--- src/rtl/door_opener_timed_pkg.sv ---
// Shared types for the timed door opener.
// State encodings and the timer-width helper.
package door_opener_timed_pkg;

  typedef enum logic [2:0] {
    ST_INIT    = 3'd0,
    ST_CLOSED  = 3'd1,
    ST_OPENING = 3'd2,
    ST_OPEN    = 3'd3,
    ST_CLOSING = 3'd4,
    ST_STOPPED = 3'd5,
    ST_FAULT   = 3'd6,
    ST_BAD     = 3'd7
  } state_t;

  function automatic int cw_of(input int a, input int b);
    int m;
    m = (a > b) ? a : b;
    if (m < 1) m = 1;
    return $clog2(m + 1);
  endfunction

endpackage

--- src/rtl/door_opener_timed_if.sv ---
// Door opener sensor/motor bundle.
// master drives the sensors, slave drives the motor.
interface door_opener_timed_if;
  logic       b;
  logic       c;
  logic       o;
  logic       s;
  logic       u;
  logic       d;
  logic [2:0] state;
  logic       fault;

  modport master (
    output b, c, o, s,
    input  u, d, state, fault
  );

  modport slave (
    input  b, c, o, s,
    output u, d, state, fault
  );
endinterface

--- src/rtl/door_opener_timed_timer.sv ---
// Saturating up-counter used for travel and auto-close timing.
// clr wins over en; counting stops at all-ones.
module door_timer #(
  parameter int CW = 4
) (
  input  logic          clk,
  input  logic          r_n,
  input  logic          clr,
  input  logic          en,
  output logic [CW-1:0] q
);

  always_ff @(posedge clk or negedge r_n) begin
    if (!r_n) begin
      q <= '0;
    end else if (clr) begin
      q <= '0;
    end else if (en && (q != '1)) begin
      q <= q + 1'b1;
    end
  end

endmodule

--- src/rtl/door_opener_timed.sv ---
// Timed door opener FSM with travel watchdog and auto-close.
// Outputs are decoded from the registered state only.
module door_opener_timed
  import door_opener_timed_pkg::*;
#(
  parameter int AUTO_CLOSE = 100,
  parameter int TRAVEL_MAX = 500
) (
  input logic               clk,
  input logic               r_n,
  door_opener_timed_if.slave io
);

  localparam int CW = cw_of(AUTO_CLOSE, TRAVEL_MAX);
  localparam int AC_M1 = (AUTO_CLOSE > 0) ? AUTO_CLOSE - 1 : 0;
  localparam int TM_M1 = (TRAVEL_MAX > 0) ? TRAVEL_MAX - 1 : 0;
  localparam logic [CW-1:0] AC_END = CW'(AC_M1);
  localparam logic [CW-1:0] TM_END = CW'(TM_M1);
  localparam bit AC_ON = (AUTO_CLOSE != 0);

  state_t        st;
  state_t        nx;
  logic          b_q;
  logic          b_edge;
  logic          last_dir;
  logic [CW-1:0] tmr;
  logic          t_en;
  logic          t_clr;
  logic          t_end;
  logic          a_end;

  assign b_edge = io.b & ~b_q;
  assign t_end  = (tmr == TM_END);
  assign a_end  = AC_ON && (tmr == AC_END);

  always_ff @(posedge clk or negedge r_n) begin
    if (!r_n) begin
      st       <= ST_INIT;
      b_q      <= 1'b0;
      last_dir <= 1'b1;
    end else begin
      st  <= nx;
      b_q <= io.b;
      if (nx != st) begin
        if (nx == ST_OPENING) last_dir <= 1'b1;
        if (nx == ST_CLOSING) last_dir <= 1'b0;
      end
    end
  end

  always_comb begin
    nx = st;
    if (st != ST_FAULT && io.c && io.o) begin
      nx = ST_FAULT;
    end else begin
      case (st)
        ST_INIT: begin
          if (io.o)      nx = ST_OPEN;
          else if (io.c) nx = ST_CLOSED;
          else           nx = ST_OPENING;
        end
        ST_CLOSED: begin
          if (b_edge) nx = ST_OPENING;
        end
        ST_OPENING: begin
          if (io.o)        nx = ST_OPEN;
          else if (t_end)  nx = ST_FAULT;
          else if (b_edge) nx = ST_STOPPED;
        end
        ST_OPEN: begin
          if (!io.s && (b_edge || a_end))
            nx = ST_CLOSING;
        end
        ST_CLOSING: begin
          if (io.s)        nx = ST_OPENING;
          else if (io.c)   nx = ST_CLOSED;
          else if (t_end)  nx = ST_FAULT;
          else if (b_edge) nx = ST_STOPPED;
        end
        ST_STOPPED: begin
          if (b_edge)
            nx = (last_dir && !io.s) ? ST_CLOSING
                                     : ST_OPENING;
        end
        ST_FAULT: nx = ST_FAULT;
        default:  nx = ST_FAULT;
      endcase
    end
  end

  // obstacle in OPEN restarts the auto-close count
  always_comb begin
    t_en  = (st == ST_OPENING) || (st == ST_CLOSING)
         || (st == ST_OPEN);
    t_clr = (nx != st) || !t_en
         || ((st == ST_OPEN) && io.s);
  end

  door_timer #(.CW(CW)) u_tmr (
    .clk (clk),
    .r_n (r_n),
    .clr (t_clr),
    .en  (t_en),
    .q   (tmr)
  );

  always_comb begin
    io.u     = 1'b0;
    io.d     = 1'b0;
    io.fault = 1'b0;
    io.state = st;
    unique case (1'b1)
      (st == ST_OPENING): io.u     = 1'b1;
      (st == ST_CLOSING): io.d     = 1'b1;
      (st == ST_FAULT):   io.fault = 1'b1;
      default: ;
    endcase
  end

endmodule
--- src/flat_wrapper.sv ---
// flat-port wrapper written by rule: the top's interface ports become plain ports
module door_opener_timed_flat import door_opener_timed_pkg::*;
#(
  parameter int AUTO_CLOSE = 100,
  parameter int TRAVEL_MAX = 500
)
  (clk, r_n, io_b, io_c, io_o, io_s, io_u, io_d, io_state, io_fault);
  door_opener_timed_if io_i ();
  input logic clk;
  input logic r_n;
  input wire logic [$bits(io_i.b)-1:0] io_b;
  input wire logic [$bits(io_i.c)-1:0] io_c;
  input wire logic [$bits(io_i.o)-1:0] io_o;
  input wire logic [$bits(io_i.s)-1:0] io_s;
  output wire logic [$bits(io_i.u)-1:0] io_u;
  output wire logic [$bits(io_i.d)-1:0] io_d;
  output wire logic [$bits(io_i.state)-1:0] io_state;
  output wire logic [$bits(io_i.fault)-1:0] io_fault;
  assign io_i.b = io_b;
  assign io_i.c = io_c;
  assign io_i.o = io_o;
  assign io_i.s = io_s;
  assign io_u = io_i.u;
  assign io_d = io_i.d;
  assign io_state = io_i.state;
  assign io_fault = io_i.fault;
  door_opener_timed #(.AUTO_CLOSE(AUTO_CLOSE), .TRAVEL_MAX(TRAVEL_MAX)) u_core (.clk(clk), .r_n(r_n), .io(io_i));
endmodule
--- config.mk ---
export PLATFORM = ihp-sg13g2
export DESIGN_NAME = door_opener_timed_flat
export DESIGN_NICKNAME = d
export VERILOG_FILES = /design/src/rtl/door_opener_timed_pkg.sv /design/src/rtl/door_opener_timed_if.sv /design/src/rtl/door_opener_timed_timer.sv /design/src/rtl/door_opener_timed.sv /design/src/flat_wrapper.sv
export SDC_FILE = /design/constraint.sdc
export NUM_CORES = 1
export LEC_CHECK = 0
export BUFFER_PORTS_ARGS = -buffer_cell sg13g2_buf_2
export CELL_PAD_IN_SITES_DETAIL_PLACEMENT = 2
export CELL_PAD_IN_SITES_GLOBAL_PLACEMENT = 2
export CORE_MARGIN = 25
export CORE_UTILIZATION = 40
export DETAILED_ROUTE_END_ITERATION = 12
export GPL_TIMING_DRIVEN = 0
export PLACE_DENSITY_LB_ADDON = 0.1
export SLEW_MARGIN = 20
export SYNTH_ARGS = -nofsm -noshare
export SYNTH_HDL_FRONTEND = slang
export SYNTH_HIERARCHICAL = 1
export SYNTH_SLANG_ARGS = --single-unit
--- constraint.sdc ---
create_clock -name clk -period 4.8 [get_ports clk]
set_input_delay 0.48 -clock clk [delete_from_list [all_inputs] [get_ports clk]]
set_output_delay 0.48 -clock clk [all_outputs]
set_load 0.01 [all_outputs]
# == Word-level counts from Yosys, hierarchy flattened ==
# Cells that the tools add are included.
# op_classes
n_reduce_logical,17
n_addsub,1
bitwise_logic,2
muxes,20
n_eq_ne,13
# ops
op,count
$mux W3,11
$mux W9,2
$pmux W3 S6,1
$eq A3 B3 Y1 const B,4
$add A9 B1 Y9 const B,1
$eq A3 B2 Y1 const B,3
$eq A9 B7 Y1 const B,1
$eq A9 B9 Y1 const B,1
$ne A9 B9 Y1 const B,1
$logic_and A1 B1 Y1,6
$logic_or A1 B1 Y1,5
$mux W1,5
$reduce_bool A2 Y1,2
$eq A3 B1 Y1 const B,1
$logic_not A3 Y1,1
$ne A3 B3 Y1,1
$ne A3 B3 Y1 const B,1
$logic_not A1 Y1,2
$mux W2,1
$reduce_and A2 Y1,1
$and A1 B1 Y1,1
$not A1 Y1,1
# word_totals
wordCells,57
register_bits,14
output_inout_bits,6
inputBits,6

# == Longest topological paths before layout ==
# Gate-level depths: netlist of run 1.
# depth
word_depth,12
mapped_depth,11
depth_no_buf,11

# == Cells and area by module ==
# Netlist of run 1, hierarchy kept.
# by_module_without_submodules
mod,seq_area_each_um2,area_each_um2,instances,cells_per_inst
door_opener_timed,244.9,999.6,1,84
door_timer,440.9,849.1,1,49

# == Least setup slack after synthesis of run 1 ==
# Ideal clock, no wire load.
# synth_path
path_kind,input-to-reg
startpoint,in io_b
endpoint,reg u_core.u_tmr.q[3]
path_slack_ns,3.047
required_time_ns,4.677
setup_ns,0.123
arrival_ns,1.630
n_path_buf,0
stages,10
path_cell_list,nand2b_1 -> mux2_1 -> a221oi_1 -> nand3_1 -> nand2_1 -> mux2_1 -> nand4_1 -> inv_1 -> o21ai_1 -> a21oi_1
# synth_between
elab_chain_len,11
word_cells_on_any_way,18
cone_classes,1 x eq/ne; 11 x mux; 1 x bitwise; 5 x reduce/logical
# synth_lines
item,line,source
from (decl),flat_wrapper.sv:11,input wire logic [$bits(io_i.b)-1:0] io_b;
$and A1 B1 Y1 *,door_opener_timed.sv:32,assign b_edge = io.b & ~b_q;
$mux W3,"door_opener_timed.sv:68, door_opener_timed.sv:78",
$mux W3,door_opener_timed.sv:77,else if (t_end) nx = ST_FAULT;
$mux W3,door_opener_timed.sv:76,else if (io.c) nx = ST_CLOSED;
$mux W3,door_opener_timed.sv:75,if (io.s) nx = ST_OPENING;
$pmux W3 S6 *,door_opener_timed.sv:56,case (st)
$mux W3 *,door_opener_timed.sv:53,if (st != ST_FAULT && io.c && io.o) begin
$ne A3 B3 Y1 *,door_opener_timed.sv:95,t_clr = (nx != st) || !t_en
$logic_or A1 B1 Y1 *,door_opener_timed.sv:95,
$logic_or A1 B1 Y1 *,door_opener_timed.sv:96,|| ((st == ST_OPEN) && io.s);
named net u_core.t_clr,door_opener_timed.sv:28,logic t_clr;
$mux W9 / $reduce_bool A2 Y1 (equally long branches),-,
to (signal assigned),door_opener_timed_timer.sv:19,q <= q + 1'b1;
to (decl),door_opener_timed_timer.sv:10,output logic [CW-1:0] q
# Mark *: on every way through the listed nets, which the timed path passes. The rest lies on a longest branch.
# A chain may end at the register's enable or synchronous reset.

# == Worst setup path after layout of run 1 ==
# layout_path
startpoint,reg u_core.st[2] (netlist: u_core/io.state[2])
endpoint,reg u_core.u_tmr.q[0]
# layout_between
elab_chain_len,10
word_cells_on_any_way,29
cone_classes,7 x eq/ne; 11 x mux; 11 x reduce/logical
# layout_lines
item,line,source
from (decl),door_opener_timed.sv:21,state_t st;
from (signal assigned),door_opener_timed.sv:42,st <= nx;
$mux W3,"door_opener_timed.sv:68, door_opener_timed.sv:78",
$mux W3,door_opener_timed.sv:77,
$mux W3,door_opener_timed.sv:76,
$mux W3,door_opener_timed.sv:75,
$pmux W3 S6,door_opener_timed.sv:56,
$mux W3,door_opener_timed.sv:53,
$ne A3 B3 Y1,door_opener_timed.sv:95,
$logic_or A1 B1 Y1,door_opener_timed.sv:95,
$logic_or A1 B1 Y1 *,door_opener_timed.sv:96,
named net u_core.t_clr,door_opener_timed.sv:28,
$mux W9 / $reduce_bool A2 Y1 (equally long branches),-,
# Marks and branches as above.

==> results.ini, run 1 <==
[worst_hold_path]
hold_path.class=flop to flop
hp-start=u_core/last_dir

[clock_tree]
clock_latency_ns=0.18
clkTransAtPathRegs_ns=0.09
htreeDepth=1
cts_setup_buffers=0
hold_buffers=0
cts_resized=0
clock-sinks=14
clockBufferDepth=2
cts_root_buf=buf_2
cts_buffers=3
tritoncts=done

[sta]
min_period_ns=2.109
report.final.slew_viol_count=0
worstMarginPinSlew_ns=0.4357
drv_fanout=0
max_clock_freq_mhz=474.1
timing.final.crit_share_pct=43.94
setup_viol=0
slew_headroom_pct=82.62
setup_tns_ns=0
hold_violations=0
skew_ns=0.01043
rsz0062_at_grt=no

[layout]
n_antenna_cell=0
layout.nets=160
final_area_mm2=0.002012
drive_gt1_share_pct=13.16
area_growth_pct=8.832
fill_cells=309
final_common_cell=buf_2
final_cell_mix=buf_2, dfrbpq_1, nand2_1
fin_util_pct=46.60

[synthesis]
synthTopCellsByArea=dfrbpq_1, nand4_1, a21oi_1, nand2_1, nand3_1
syn_nets=139
synth_warnings=5
avgSynthCellArea_um2=13.90
synth_top_area_cell=dfrbpq_1
yosysUniqueCellTypes=28
ys_ff_latch=14
synth_comb_area_leader=simple AND/OR/NAND/NOR gates
synth_compound_area_share_pct=16.58
synth_area_mm2=0.001849
synth_top_area_share_pct=37.10
yosysSeqAreaShare_pct=37.10
synth-main-ff-cell=dfrbpq_1
synth_xor_xnor_area_share_pct=0.7851
yosys.area_share.simple_pct=37.49
postSynthCellCount=133
synth_mux_area_share_pct=2.944

[routing]
via_count=1068
drc=0
wl_metal2_um=2363
drtAntennaViolNets=0
wire_per_inst_um=29.03
wl_um=4413
dr.pass1.iters=4
wl_metal3_um=2022
dr_wl_metal4_um=27
drt-initial-drc-count=71
viasPerCell=7.026
highest_layer=Metal4

[critical_path]
r2r_start=u_core/io.state[2]
cp_max_fo=8
crit_arrival_ns=2.16
path_class=flop to flop
cp-startpoint=u_core/io.state[2]
startpoint_type=flop
r2r_slack_ns=2.69
worstPathRequired_ns=4.86
r2r_end=u_core/u_tmr/q[0]
crit_end=u_core/u_tmr/q[0]
r2r_cells=12
cp-end-kind=flop

[floorplan]
core_area_mm2=0.004318
taps=0
io_pins=12
rows=17
initial_utilization_pct=42.82
die_area_mm2=0.01392
dieHeight_um=118.0
die_w_um=118.0

[outcome]
status=completed

[power]
p_per_area_mw_per_mm2=161.0
peakVddDrop_uv=1532
finalPower_mw=0.3240
p_leak_nw=144.6

[global_routing]
grt_max_degree=9
gr-total-overflow=0
grt_usage_pct=4.568
grt_first_pass_wirelength_um=7308
antenna_found_initial=0
grt_pass1_vias=1170

[placement]
hpwl_um=3514
dpl_cell_area_mm2=0.001985
port-buffer-count=11
gp_congestion=0.4700

[job]
drv_cap=0

[metrics by stage]
stage          cells  worst slack [ns]  hold WS (ns)
6_report         152             2.691        0.3285
5_1_grt          152             2.421        0.3560
4_1_cts          152             2.699        0.3312
3_5_place_dp     149             2.547        0.3032
3_3_place_gp     144             2.540        0.2954
2_1_floorplan    133             3.047        0.2776
[cell type report]
type | instances | area, um2 | area share (%)
clock buffer | 3 | 27.22 | 1.353
multi-input combinational | 106 | 1069 | 53.11
buffer | 3 | 39.92 | 1.984
sequential | 14 | 685.8 | 34.08
inverter | 10 | 54.43 | 2.705
timing repair buffer | 16 | 136.1 | 6.763
[metal layers]
metal / up-vias / global-route usage, %
Metal5: - / 0
Metal4: 0 / 0
Metal3: 8 / 7.479
Metal2: 521 / 11.21
Metal1: 539 / -
[flip-flops by register name (all words and copies together), names as in the netlist]
| signal | count |
|---|---|
| u_core/b_q | 1 |
| u_core/last_dir | 1 |
| u_core/io.state | 3 |
| u_core/u_tmr/q | 9 |
[critical path: stages, from the launching register on]
cell	delay [ns]
dfrbpq_1	0.28
buf_1	0.13
buf_1	0.18
nor2_1	0.10
and2_1	0.09
a221oi_1	0.09
nand3_1	0.19
nand2_1	0.12
mux2_1	0.12
nand4_1	0.36
inv_1	0.17
o21ai_1	0.08
a21oi_1	0.07
[synthesized netlist by cell type, types with 3 or more instances]
library cell	number
dfrbpq_1	14
nand2_1	13
a21oi_1	12
inv_1	10
nand3_1	10
nand4_1	10
o21ai_1	9
nor2_1	7
nor2b_1	6
and2_1	5
a221oi_1	4
nor3_1	4
a22oi_1	3
and3_1	3
and4_1	3
mux2_1	3
[cells by family (layout without fill, tap and decap cells)]
family	count (synthesis)	after routing
AO/OA/AOI/OAI	30	30
XOR/XNOR	1	1
buffers and inverters	13	32
flip-flops	14	14
multiplexers	3	3
AND/OR/NAND/NOR	72	72
[how the worst min path moves through the flow]
stage	cells past startpoint	slack, ns	end
floorplan	2	0.28	u_core/last_dir
global placement	2	0.30	u_core/last_dir
detailed placement	2	0.30	u_core/last_dir
CTS	2	0.33	u_core/last_dir
global route	2	0.36	u_core/last_dir
finish	2	0.33	u_core/last_dir
[where the power goes]
part	total, mW	internal (mW)	switching (mW)
combinational	0.110	0.0437	0.0664
sequential	0.176	0.169	0.00731
clock	0.0378	0.0127	0.0249
Note: power is estimated with default switching activity, not from simulation.
==> inputs of run 2 (changes only) <==
Settings changed: CORE_UTILIZATION 40 to 37.
Clock period 4.8 ns to 2.2 ns, I/O delays scaled along.
==> run 2 against run 1 <==
Compared with the run above: final area rose by 2.6%; sequential cell count did not move; clock skew fell by 0.0051 ns; final cell count rose by 2.6%; worst setup slack got worse by 2.3 ns; critical path type unchanged; routed wire length rose by 0.77%; total power rose by 130%; largest power group unchanged; combinational power rose by 130%; maximum frequency rose by 15%; clock power rose to 2.7 times the previous value; worst hold slack got worse by 0.19 ns.
==> results.ini, run 2 (synthesis gave the netlist of run 1 again) <==
[outcome]
status=completed

[placement]
dpl_cell_area_mm2=0.001985
port-buffer-count=11
gp_congestion=0.4575
hpwl_um=3589
preCtsSetupSlack_ns=0.1509

[global_routing]
grt_max_degree=9
grt_usage_pct=4.396
grt_first_pass_wirelength_um=7128
grt_pass1_vias=1101
gr-total-overflow=0
antenna_found_initial=0

[clock_tree]
cts_resized=0
tritoncts=done
clockBufferDepth=2
cts_buffers=3
clock-sinks=14
clkTransAtPathRegs_ns=0.05
htreeDepth=1
clock_latency_ns=0.18
cts_root_buf=buf_4

[floorplan]
io_pins=12
taps=0
dieHeight_um=120.7
initial_utilization_pct=38.77
die_area_mm2=0.01457
rows=18
core_area_mm2=0.004768
die_w_um=120.7

[routing]
drtAntennaViolNets=0
wire_per_inst_um=28.51
drt-initial-drc-count=62
viasPerCell=6.763
wl_um=4447
dr.pass1.iters=4
via_count=1055
drc=0

[sta]
hold_violations=0
report.final.slew_viol_count=0
max_clock_freq_mhz=546.0
min_period_ns=1.832
timing.final.crit_share_pct=83.25
setup_viol=0
rsz0062_at_grt=no
fin_ws_ns=0.3685
setup_tns_ns=0
worstMarginPinSlew_ns=0.2508
drv_fanout=0
skew_ns=0.005295
slew_headroom_pct=90.00

[layout]
top_register=u_core/u_tmr/q
area_growth_pct=11.68
drive_gt1_share_pct=13.46
final_cell_mix=dfrbpq_1, nand2_1, buf_2, a21oi_1
final_common_cell=dfrbpq_1
layout.nets=164
final_area_mm2=0.002065
largest_reg_flops=9
fin_util_pct=43.30
n_antenna_cell=0

[critical_path]
cp_max_fo=8
slowest_delay_ns=0.20
r2r_slack_ns=0.37
path_class=flop to flop
cpMostUsedCell=inv_1
worstPathRequired_ns=2.26
startpoint_type=flop
r2r_start=u_core/io.state[1]
r2r_cells=13
cp-startpoint=u_core/io.state[1]
r2r_end=u_core/u_tmr/q[0]
path_cells=buf_1, inv_1, nand2_1, inv_1, nand4_1, nand3_1, nand2_1, mux2_1, nand4_1, buf_4, inv_1, o21ai_1, a21oi_1
crit_arrival_ns=1.89
cp-end-kind=flop
slowest_stage=dfrbpq_1

[worst_hold_path]
hold_end=u_core/b_q
hp-start=io_b
hold_path.class=input port to flop
whs_path_depth=1

[job]
drv_cap=0

[power]
p_leak_nw=171.0
p_per_area_mw_per_mm2=358.6
peakVddDrop_uv=2808

==> run 2: cell count changes in the layout (fill, tap and decap cells not counted) <==
cell,previous run,this run
buf_4,0,4
buf_1,6,9
buf_2,15,12
==> run 2: worst max-delay path, delay by kind of cell (launching register included) <==
kind / cells / cell delay (ns)
flip-flops: 1 / 0.20
multiplexers: 1 / 0.15
buffers and inverters: 5 / 0.63
AND/OR/NAND/NOR: 5 / 0.61
AO/OA/AOI/OAI: 2 / 0.14
==> run 2: through the flow <==
stage	power (mW)	hold WS, ns	instances
final	0.7404	0.1396	156
after detailed placement	0.6305	0.3162	149
after global placement	0.6182	0.3086	144
after CTS	0.7316	0.1344	152
after global routing	0.7851	0.1269	156
after floorplan	0.5418	0.2522	133
==> run 2: worst max path at each step <==
stage                              to  slack (ns)  depth (start not counted)
floorplan           u_core/u_tmr/q[3]        0.63                         10
global placement    u_core/u_tmr/q[0]        0.18                         10
global route        u_core/u_tmr/q[2]        0.21                         13
CTS                 u_core/u_tmr/q[2]        0.12                         12
detailed placement  u_core/u_tmr/q[2]        0.15                         12
finish              u_core/u_tmr/q[0]        0.37                         13
==> run 2: final cells by class <==
| cell class | instances | area (um2) |
|---|---|---|
| repair buffers | 20 | 172.4 |
| plain buffers | 3 | 39.92 |
| multi-input cells | 106 | 1069 |
| clock buffers | 3 | 43.55 |
| inverters | 10 | 54.43 |
| fillers | 337 | 2703 |
| flip-flops and latches | 14 | 685.8 |
==> run 2: per-layer routing <==
layer / GRT usage, % / up-vias / wire length (um)
Metal2: 10.28 / 503 / 2411
Metal5: 0 / - / 0
Metal4: 0 / 0 / 13
Metal1: - / 546 / -
Metal3: 7.588 / 6 / 2023
==> run 2: power breakdown <==
part / switching (mW) / internal (mW)
sequential: 0.0152 / 0.372
clock: 0.0501 / 0.0503
combinational: 0.145 / 0.108
total: 0.210 / 0.530
==> run 2: what timing repair did <==
action	CTS	global route
setup buffers	0	4
endpoints found under the setup margin	0	4
hold buffers	0	0
==> inputs of run 3 (changes only) <==
Settings changed: CORE_UTILIZATION 37 to 33.
Clock period 2.2 ns to 1.6 ns, I/O delays scaled along.
==> run 3 against run 2 <==
Compared with the run above: the run now ends with negative setup slack unresolved; clock-buffer cell count stayed put; utilization is 0.81 points higher; via count is 14% higher; largest power group unchanged.
==> results.ini, run 3 (synthesis gave the netlist of run 1 again) <==
[outcome]
status=finished with violations
violations=negative setup slack

[power]
p_leak_nw=193.8
pwr-share-comb_pct=41.6
finalPower_mw=1.154
pwr-share-clk_pct=12.3
power.internal_mw=0.8077
p_sw_share_pct=29.99
switching_power_mw=0.3461
peakVddDrop_uv=4336
seqPwrFrac_pct=46.1
p_per_area_mw_per_mm2=489.6

[floorplan]
core_area_mm2=0.005343
die_w_um=124.9
taps=0
die_area_mm2=0.01559
dieHeight_um=124.9
initial_utilization_pct=34.60
rows=19
io_pins=12

[global_routing]
antenna_found_initial=0
grt_pass1_vias=1270
gr-total-overflow=0
grt_max_degree=9
grt_first_pass_wirelength_um=8208
grt_usage_pct=4.558

[sta]
max_clock_freq_mhz=584.3
min_period_ns=1.711
worstMarginPinSlew_ns=0.2317
fin_ws_ns=-0.1115
setup_viol=10
timing.final.crit_share_pct=107.0
hold_violations=0
drv_fanout=0
slew_headroom_pct=90.76
rsz0062_at_grt=yes
skew_ns=0.0006086
report.final.slew_viol_count=0

[routing]
wl_um=5452
drt-initial-drc-count=84
drtAntennaViolNets=0
via_count=1201
dr.pass1.iters=4
drc=0
wire_per_inst_um=30.46
viasPerCell=6.709

[layout]
layout.nets=187
drive_gt1_share_pct=27.93
n_antenna_cell=0
final_common_cell=buf_1
multi_input_area_mm2=0.001112
fill_cells=368
seqCellArea_um2=704.0
final_cell_mix=buf_1, buf_2, nand2_1, a21oi_1
largest_reg_flops=9
area_growth_pct=27.48
top_register=u_core/u_tmr/q
final_area_mm2=0.002357

[placement]
dpl_cell_area_mm2=0.001985
hpwl_um=3591
gp_congestion=0.4779
port-buffer-count=11

[critical_path]
crit_arrival_ns=1.75
path_class=flop to flop
cp_max_fo=5
worstPathRequired_ns=1.64
r2r_end=u_core/u_tmr/q[5]
startpoint_type=flop
cp-end-kind=flop
r2r_cells=10
r2r_slack_ns=-0.11
r2r_start=u_core/u_tmr/q[6]

[clock_tree]
htreeDepth=1
cts_root_buf=buf_4
clock_latency_ns=0.17
tritoncts=done
clockBufferDepth=2
hold_buffers=0
clock-sinks=14
cts_buffers=3
clkTransAtPathRegs_ns=0.05

[worst_hold_path]
hold_path.class=input port to flop
whs_path_depth=1
hold_end=u_core/b_q
hp-start=io_b

[job]
drv_cap=0

-- run 3: how the worst max path moves through the flow --
stage	from	end	slack (ns)
floorplan	u_core/u_tmr/q[6]	u_core/u_tmr/q[3]	0.03
global placement	u_core/u_tmr/q[6]	u_core/u_tmr/q[0]	-0.44
detailed placement	u_core/io.state[2]	u_core/u_tmr/q[3]	-0.55
CTS	u_core/u_tmr/q[5]	u_core/u_tmr/q[4]	-0.03
global route	u_core/io.state[0]	u_core/u_tmr/q[5]	-0.24
finish	u_core/u_tmr/q[6]	u_core/u_tmr/q[5]	-0.11
-- run 3: critical path, cell delays in order (launching register included) --
cell and delay, ns:
dfrbpq_2 0.20, and4_2 0.20, nand3_1 0.13, o21ai_1 0.19, nand3_1 0.21, nand2_2 0.08
mux2_1 0.12, nand4_1 0.14, buf_4 0.14, buf_8 0.09, a221oi_1 0.07
-- run 3: through the flow --
stage | hold WS (ns) | utilization [%] | worst slack [ns] | setup TNS, ns | std cells
2_1_floorplan | 0.1922 | - | 0.02510 | 0 | 133
3_3_place_gp | 0.2623 | 36.47 | -0.4403 | -3.323 | 144
3_5_place_dp | 0.2664 | 37.15 | -0.5478 | -4.204 | 149
4_1_cts | 0.07403 | 41.83 | -0.03149 | -0.1697 | 172
5_1_grt | 0.07390 | 44.11 | -0.2403 | -2.199 | 179
6_report | 0.08564 | 44.11 | -0.1115 | -0.8580 | 179
-- run 3: routing by layer --
layer / up-vias / global-route usage, % / routed length (um)
Metal1: 594 / - / -
Metal2: 572 / 11.57 / 2891
Metal5: - / 0 / 0
Metal3: 35 / 7.107 / 2340
Metal4: 0 / 0.08897 / 220
-- run 3: what timing repair did --
action                                  4_1_cts  5_1_grt
gates resized for setup                      18       14
endpoints found under the setup margin       10       11
pin swaps                                     6        8
setup buffers                                21       11
-- run 3: layout make-up --
cell class,instances,area share (%)
timing repair buffer,43,16.71
sequential,14,29.87
inverter,10,2.617
clock buffer,3,1.848
multi-input combinational,106,47.19
buffer,3,1.771
-- run 3: power groups by stage --
stage               registers, mW  logic (mW)  clock network [mW]
floorplan                   0.538       0.207                   0
global placement            0.541       0.314                   0
detailed placement          0.538       0.331                   0
CTS                         0.534       0.407               0.148
global route                0.536       0.528               0.159
finish                      0.532       0.481               0.141
